**config.mk**
```make
export PLATFORM = ihp-sg13g2
export DESIGN_NAME = i2c_master
export DESIGN_NICKNAME = d
export VERILOG_FILES = /design/src/rtl/i2c_master_pkg.sv /design/src/rtl/i2c_master.sv
export SDC_FILE = /design/constraint.sdc
export NUM_CORES = 1
export LEC_CHECK = 0
export ABC_AREA = 1
export BUFFER_PORTS_ARGS = -buffer_cell sg13g2_buf_2
export CORE_MARGIN = 20
export CORE_UTILIZATION = 42
export DETAILED_ROUTE_END_ITERATION = 8
export HOLD_SLACK_MARGIN = 0.06
export SLEW_MARGIN = 10
export SYNTH_ARGS = -nofsm -noshare
export SYNTH_HDL_FRONTEND = slang
export SYNTH_SLANG_ARGS = --single-unit
```
**constraint.sdc**
```tcl
create_clock -name clk -period 1.8 [get_ports clk]
set_clock_uncertainty 0.05 [all_clocks]
set_input_delay 0.09 -clock clk [delete_from_list [all_inputs] [get_ports clk]]
set_output_delay 0.09 -clock clk [all_outputs]
set_load 0.1 [all_outputs]
```
**src/rtl/i2c_master_pkg.sv**
```systemverilog
// Shared definitions for the I2C byte master: command encodings and FSM states.
package i2c_master_pkg;

    // Command bits, OR-combinable into one 4-bit command word.
    localparam logic [3:0] CMD_START = 4'b0001;
    localparam logic [3:0] CMD_WRITE = 4'b0010;
    localparam logic [3:0] CMD_READ  = 4'b0100;
    localparam logic [3:0] CMD_STOP  = 4'b1000;

    typedef enum logic [2:0] {
        IDLE,
        START,
        WRITE,
        RACK,
        READ,
        SACK,
        STOP,
        DONE
    } state_t;

    // True for the states that occupy whole bit periods on the bus.
    function automatic logic is_bit_state(input state_t s);
        return !(s == IDLE || s == DONE);
    endfunction

endpackage

```
**src/rtl/i2c_master.sv**
```systemverilog
// I2C byte master: executes one START/WRITE/READ/STOP command word per req,
// producing scl and an SDA drive/enable pair. Pad tristate is built above.
module i2c_master
    import i2c_master_pkg::*;
#(
    parameter int SYS_FREQ = 50_000_000,
    parameter int I2C_RATE = 200_000
) (
    input  logic       clk,
    input  logic       rst_n,
    input  logic       req,
    input  logic [3:0] cmd,
    input  logic [7:0] data,
    output logic [7:0] rd_dout,
    output logic       rw_done,
    output logic       wr_fail,
    output logic       scl,
    input  logic       sda_in,
    output logic       sda_out,
    output logic       sda_oe
);

    localparam int P     = SYS_FREQ / I2C_RATE;
    localparam int CNT_W = $clog2(P);

    localparam logic [CNT_W-1:0] C_LAST = CNT_W'(P - 1);
    localparam logic [CNT_W-1:0] C_Q1   = CNT_W'(P / 4);
    localparam logic [CNT_W-1:0] C_HALF = CNT_W'(P / 2);
    localparam logic [CNT_W-1:0] C_Q3   = CNT_W'((3 * P) / 4);

    state_t           r_state;
    state_t           w_state_nxt;
    logic [CNT_W-1:0] r_cnt;
    logic [CNT_W-1:0] w_cnt_nxt;
    logic             w_bit_end;
    logic [2:0]       r_bit;
    logic [3:0]       r_cmd;
    logic [7:0]       r_shift;
    logic             r_fail;
    logic             r_scl;
    logic             r_sda_out;
    logic             r_sda_oe;
    logic             r_done;
    logic             r_wr_fail;
    logic [7:0]       r_rd_dout;
    logic             w_accept;

    assign w_accept = (r_state == IDLE) && req;

    // State register.
    always_ff @(posedge clk or negedge rst_n) begin
        if (!rst_n) begin
            r_state <= IDLE;
        end else begin
            r_state <= w_state_nxt;
        end
    end

    // Next-state sequencing and the next bit-counter value.
    always_comb begin
        w_state_nxt = r_state;
        w_bit_end   = (r_cnt == C_LAST);
        case (r_state)
            IDLE: begin
                if (req) begin
                    if ((cmd & CMD_START) != 4'd0)      w_state_nxt = START;
                    else if ((cmd & CMD_WRITE) != 4'd0) w_state_nxt = WRITE;
                    else if ((cmd & CMD_READ) != 4'd0)  w_state_nxt = READ;
                    else if ((cmd & CMD_STOP) != 4'd0)  w_state_nxt = STOP;
                    else                                w_state_nxt = DONE;
                end
            end
            START: begin
                if (w_bit_end) begin
                    if ((r_cmd & CMD_WRITE) != 4'd0)     w_state_nxt = WRITE;
                    else if ((r_cmd & CMD_READ) != 4'd0) w_state_nxt = READ;
                    else if ((r_cmd & CMD_STOP) != 4'd0) w_state_nxt = STOP;
                    else                                 w_state_nxt = DONE;
                end
            end
            WRITE: begin
                if (w_bit_end && r_bit == 3'd7) w_state_nxt = RACK;
            end
            READ: begin
                if (w_bit_end && r_bit == 3'd7) w_state_nxt = SACK;
            end
            RACK, SACK: begin
                if (w_bit_end) begin
                    w_state_nxt = ((r_cmd & CMD_STOP) != 4'd0) ? STOP : DONE;
                end
            end
            STOP: begin
                if (w_bit_end) w_state_nxt = DONE;
            end
            DONE: begin
                w_state_nxt = IDLE;
            end
            default: begin
                w_state_nxt = IDLE;
            end
        endcase
        w_cnt_nxt = (is_bit_state(r_state) && !w_bit_end) ? r_cnt + CNT_W'(1) : '0;
    end

    // Bit-period counter and data-bit index.
    always_ff @(posedge clk or negedge rst_n) begin
        if (!rst_n) begin
            r_cnt <= '0;
            r_bit <= 3'd0;
        end else begin
            r_cnt <= w_cnt_nxt;
            if (w_accept) begin
                r_bit <= 3'd0;
            end else if ((r_state == WRITE || r_state == READ) && w_bit_end) begin
                r_bit <= r_bit + 3'd1;
            end
        end
    end

    // Command latch, shift register (TX shifts out at bit end, RX shifts in
    // at the 3/4 sample point), ACK-fail flag and received byte.
    always_ff @(posedge clk or negedge rst_n) begin
        if (!rst_n) begin
            r_cmd     <= 4'd0;
            r_shift   <= 8'd0;
            r_fail    <= 1'b0;
            r_rd_dout <= 8'd0;
        end else begin
            if (w_accept) begin
                r_cmd   <= cmd;
                r_shift <= data;
                r_fail  <= 1'b0;
            end else if (r_state == WRITE && w_bit_end) begin
                r_shift <= {r_shift[6:0], 1'b0};
            end else if (r_state == READ && r_cnt == C_Q3) begin
                r_shift <= {r_shift[6:0], sda_in};
            end
            if (r_state == RACK && r_cnt == C_Q3 && sda_in) begin
                r_fail <= 1'b1;
            end
            // A READ is executed only when WRITE was not also requested.
            if (w_state_nxt == DONE && r_state != IDLE &&
                (r_cmd & CMD_READ) != 4'd0 && (r_cmd & CMD_WRITE) == 4'd0) begin
                r_rd_dout <= r_shift;
            end
        end
    end

    // Registered bus and handshake outputs, computed from the next state and
    // count so each output lines up with the cycle that state/count is current.
    // SDA is held in IDLE/DONE so no spurious START/STOP appears while scl is high.
    always_ff @(posedge clk or negedge rst_n) begin
        if (!rst_n) begin
            r_scl     <= 1'b1;
            r_sda_out <= 1'b1;
            r_sda_oe  <= 1'b0;
            r_done    <= 1'b0;
            r_wr_fail <= 1'b0;
        end else begin
            r_scl     <= is_bit_state(w_state_nxt) ? (w_cnt_nxt >= C_HALF) : 1'b1;
            r_done    <= (w_state_nxt == DONE);
            r_wr_fail <= (w_state_nxt == DONE) && r_fail && (r_state != IDLE);
            if (w_cnt_nxt == C_Q1) begin
                case (w_state_nxt)
                    START: begin r_sda_oe <= 1'b1; r_sda_out <= 1'b1;       end
                    STOP:  begin r_sda_oe <= 1'b1; r_sda_out <= 1'b0;       end
                    WRITE: begin r_sda_oe <= 1'b1; r_sda_out <= r_shift[7]; end
                    RACK:  begin r_sda_oe <= 1'b0; r_sda_out <= 1'b1;       end
                    READ:  begin r_sda_oe <= 1'b0; r_sda_out <= 1'b1;       end
                    SACK: begin
                        r_sda_oe  <= 1'b1;
                        r_sda_out <= ((r_cmd & CMD_STOP) != 4'd0);
                    end
                    default: begin end
                endcase
            end else if (w_cnt_nxt == C_Q3) begin
                if (w_state_nxt == START) r_sda_out <= 1'b0;
                if (w_state_nxt == STOP)  r_sda_out <= 1'b1;
            end
        end
    end

    assign scl     = r_scl;
    assign sda_out = r_sda_out;
    assign sda_oe  = r_sda_oe;
    assign rw_done = r_done;
    assign wr_fail = r_wr_fail;
    assign rd_dout = r_rd_dout;

endmodule

```
# Yosys cells after proc, flatten, opt, wreduce, memory -nomap -nowiden
# Index checks and enable logic that the tools add are counted.
# totals
elab_cells,98
input_bits,16
register_bits,40
# op_classes
reduce_logical,34
magnitude_cmp,1
mux,29
n_addsub,2
eq_ne,20
# ops
op,n
$mux 3,11
$mux 8,4
$eq 3x3->1 const B,9
$eq 8x8->1 const B,3
$pmux 3 s7,1
$logic_and 1x1->1,13
$eq 3x2->1 const B,4
$mux 1,9
$reduce_bool 3->1,3
$add 8x1->8 const B,1
$eq 8x6->1 const B,1
$ge 8x7->1 const B,1
$reduce_bool 2->1,4
$eq 3x1->1 const B,2
$logic_not 3->1,2
$ne 5x2->1 const B,1
$logic_not 4->1,1
$mux 2,2
$pmux 1 s4,1
$reduce_or 2->1,2
$reduce_or 4->1,1
$add 3x1->3 const B,1
$logic_or 1x1->1,3
$reduce_and 3->1,1
other kinds (4),5

# Depth between registers and ports, before layout
# depth
depth_word,11
mapped_depth,14

# Worst setup path after synthesis
# No wires, ideal clock.
# synth_timing
path_type,register to register
startpoint,reg r_state[0]
endpoint,"reg r_rd_dout[5], in the netlist rd_dout[5]"
period_less_slack_ps,1312
required_ps,1628
path_stages_with_launch,15
n_path_buf,1
arrival_time_ps,1140
setup_slack_ps,488
path_cell_list,dfrbpq_1 -> inv_1 -> nor2_1 -> nand3_1 -> nand2_1 -> nand2_1 -> nand2_1 -> nand2_1 -> nand2_2 -> nand3_1 -> nor2b_2 -> nand2_2 -> buf_4 -> nand2_1 -> o21ai_1
# synth_via
elab_chain_len,7
elab_cells_between_ends,21
# synth_rtl
element,line,source
from (decl),i2c_master.sv:31,state_t r_state;
from (signal assigned),i2c_master.sv:55,r_state <= w_state_nxt;
$eq 3x2->1 / $eq 3x3->1 (equally long branches),i2c_master.sv:63,case (r_state)
$reduce_or 2->1,i2c_master.sv:63,
$pmux 3 s7 (*),i2c_master.sv:63,
named net w_state_nxt[0],i2c_master.sv:32,state_t w_state_nxt;
$eq 3x3->1 (*),i2c_master.sv:142,if (w_state_nxt == DONE && r_state != IDLE &&
$logic_and 1x1->1 (*) (2 in a row),i2c_master.sv:142,
$logic_and 1x1->1 (*),i2c_master.sv:143,(r_cmd & CMD_READ) != 4'd0 && (r_cmd & CMD_WRITE) == 4'd0) begin
to (signal assigned),i2c_master.sv:144,r_rd_dout <= r_shift;
to (decl),i2c_master.sv:45,logic [7:0] r_rd_dout;
# The timed path passes the listed nets; every way through them passes the cells marked *.
# A chain may end at the register's enable or synchronous reset.

# Worst setup path after layout
# layout_timing
startpoint,reg r_state[0]
endpoint,"reg r_rd_dout[4], in the netlist rd_dout[4]"
# Same word-level chain as after synthesis.

==> metrics.yaml <==
antenna_found_initial: 0
grt.total_usage: 0.0521
yosys-top-cells-area: "dfrbpq_1, nand2_1, nor2_1, o21ai_1, inv_1"
switching_share: 0.300
hpwl_mm: 5.02
ys_types: 25
finalCritPeriodShare: 0.860
final_antenna_net_count: 0
fillers: 512
grt_pass1_vias: 1803
combPwrFrac: 0.291
syn_inst: 263
grt_first_pass_wirelength_mm: 10.2
yosysWarnings: 1
p_leak_nw: 273
fin_crit_ps: 1550
finalInstanceArea_um2: 4350
cp-end-kind: "register"
cts_tree: "built"
avgSynthCellArea_um2: 14.0
yosys-top-cells-count: "nand2_1, nor2_1, dfrbpq_1"
start_util: 0.437
setup_viol: 0
die_y_um: 134
fin_nets: 340
placed_cell_area_um2: 4000
die_w_um: 134
area_growth_pct: 17.9
worstPathArrival_ps: 1590
grt_use_metal2: 0.127
antenna_cells: 0
switching_power_mw: 0.839
hp-class: "in2reg"
clock_sinks: 39
port_buffers: 28
coreArea_um2: 8450
syn_nets: 279
row_count: 24
gr-total-overflow: 0
worst-setup-path-type: "reg2reg"
grt_busiest_layer: "Metal2"
place_congestion: 0.498
grt_max_degree: 9
ys.flop_type: "dfrbpq_1"
clk_latency_ps: 230
wl_per_cell_um: 19.8
pwr-share-seq: 0.576
drv_fanout: 0
numCtsBuffers: 9
metal3_usage: 0.0863
grtUsagemetal4: 0
clock-root-buffer: "buf_4"
setup_tns_ps: 0
tap-cell-count: 0
layout-drive-gt1-share: 0.155
tightestPinTransition_ps: 354
yosys.area.top_type: "dfrbpq_1"
yosysMostFrequentCell: "nand2_1"
p_clk_frac: 0.133
post-cts-setup-buffers: 0
status: "completed"
ios: 29
vias: 1762
max_slew_margin: 0.859
rsz0062_at_grt: "false"
max_freq_mhz: 646
drv_slew: 0
cp_max_fo: 8
drtIter0Drc: 71
start_kind: "register"
powerDensity_nw_per_um2: 642
clk_path_buf_depth: 2
syn-cell-area_um2: 3690
ys_ff_latch: 39
clk_pin_slew_ps: 40
synth_seq_area_share: 0.518
viasPerCell: 5.46
h-tree-depth: 3
dr.pass1.iters: 4
wirelength_mm: 6.38
ir_worst_vdd_mv: 7.14
die_area_um2: 17900
drc: 0
hold_violations: 0
p_int_mw: 1.95
drv_cap: 0
worstPathRequired_ps: 1840
synth_top_area_frac: 0.518
what timing repair did:
action / in CTS / in global routing
resized for setup: 0 / 0
endpoints found under the setup margin: 0 / 0
hold buffers: 13 / 0
endpoints found under the hold margin: 14 / 0
layout by cell type (no fill, tap or decap), drive strengths merged:
| cell | count |
|---|---|
| and2 | 1 |
| inv | 39 |
| nand2b | 5 |
| dfrbpq | 39 |
| and3 | 1 |
| dlygate4sd3 | 13 |
| nor4 | 2 |
| a21o | 1 |
| nor2b | 2 |
| xnor2 | 2 |
| o21ai | 22 |
| nand4 | 2 |
| nand3 | 12 |
| buf | 50 |
| a21oi | 18 |
| nand2 | 62 |
| a22oi | 1 |
| nor2 | 44 |
| nor3 | 7 |
per-layer routing:
| layer | wire length [um] | vias to the layer above | part of all wire |
|---|---|---|---|
| Metal4 | 61 | 0 | 0.0096 |
| Metal2 | 3360 | 759 | 0.53 |
| Metal5 | 0 | - | 0 |
| Metal3 | 2960 | 17 | 0.46 |
| Metal1 | - | 986 | - |
layout make-up:
cell class / count / area, um2 / share of cell area
clock buffer: 9 / 131 / 0.0300
clock inverter: 1 / 5.44 / 0.00125
inverter: 38 / 210 / 0.0484
multi-input combinational: 182 / 1530 / 0.352
sequential: 39 / 1910 / 0.439
timing repair buffer: 54 / 561 / 0.129
worst max-delay path, cell delays in order, from the launching register on:
cell and delay, ps:
dfrbpq_1 270, inv_1 100, nor2_1 100, nand3_1 80
nand2_1 50, nand2_1 50, nand2_1 40, nand2_1 70
nand2_2 60, nand3_1 110, nor2b_2 80, nand2_2 80
buf_1 150, o21ai_1 100
sequential cells by signal, indices dropped and copies added (netlist names):
name,count
rw_done,1
sda_oe,1
r_cnt,8
r_shift,8
r_cmd,3
rd_dout,8
scl,1
r_state,3
wr_fail,1
sda_out,1
r_bit,3
r_fail,1
cells by family after synthesis:
logic type	Yosys count	share of synthesized area
simple gates	138	0.301
flops	39	0.518
xor+xnor	2	0.00787
buf+inv	42	0.0669
compound gates	42	0.106
worst paths after layout:
check	startpoint	to	slack (ps)	depth (start not counted)
worst min register to register	rd_dout[7]$_DFFE_PN0P_	rd_dout[7]$_DFFE_PN0P_	240	2
worst max-delay path	r_state[0]$_DFF_PN0_	rd_dout[4]$_DFFE_PN0P_	250	13
max in group asynchronous	rst_n	r_state[1]$_DFF_PN0_	850	4
worst max register to register	r_state[0]$_DFF_PN0_	rd_dout[4]$_DFFE_PN0P_	250	13
min in group asynchronous	rst_n	r_shift[1]$_DFFE_PN0P_	400	2
worst min-delay path	cmd[0]	r_state[0]$_DFF_PN0_	150	5
through the flow:
stage | instances | hold WS (ps) | utilization | total power, mW | setup slack (ps)
4_1_cts | 323 | 145 | 0.515 | 2.81 | 247
3_5_place_dp | 300 | 221 | 0.474 | 2.42 | 292
3_3_place_gp | 300 | 217 | 0.474 | 2.41 | 305
2_1_floorplan | 263 | 137 | - | 2.21 | 488
5_1_grt | 323 | 164 | 0.515 | 2.94 | 101
6_report | 323 | 151 | 0.515 | 2.79 | 251
power groups by stage:
stage               combinational [mW]  sequential (mW)  clock [mW]
global route                     0.899             1.62       0.414
CTS                              0.816             1.61       0.385
finish                           0.812             1.61       0.373
floorplan                        0.487             1.73           0
global placement                 0.794             1.62           0
detailed placement               0.795             1.62           0
Note: power is estimated with default switching activity, not from simulation.
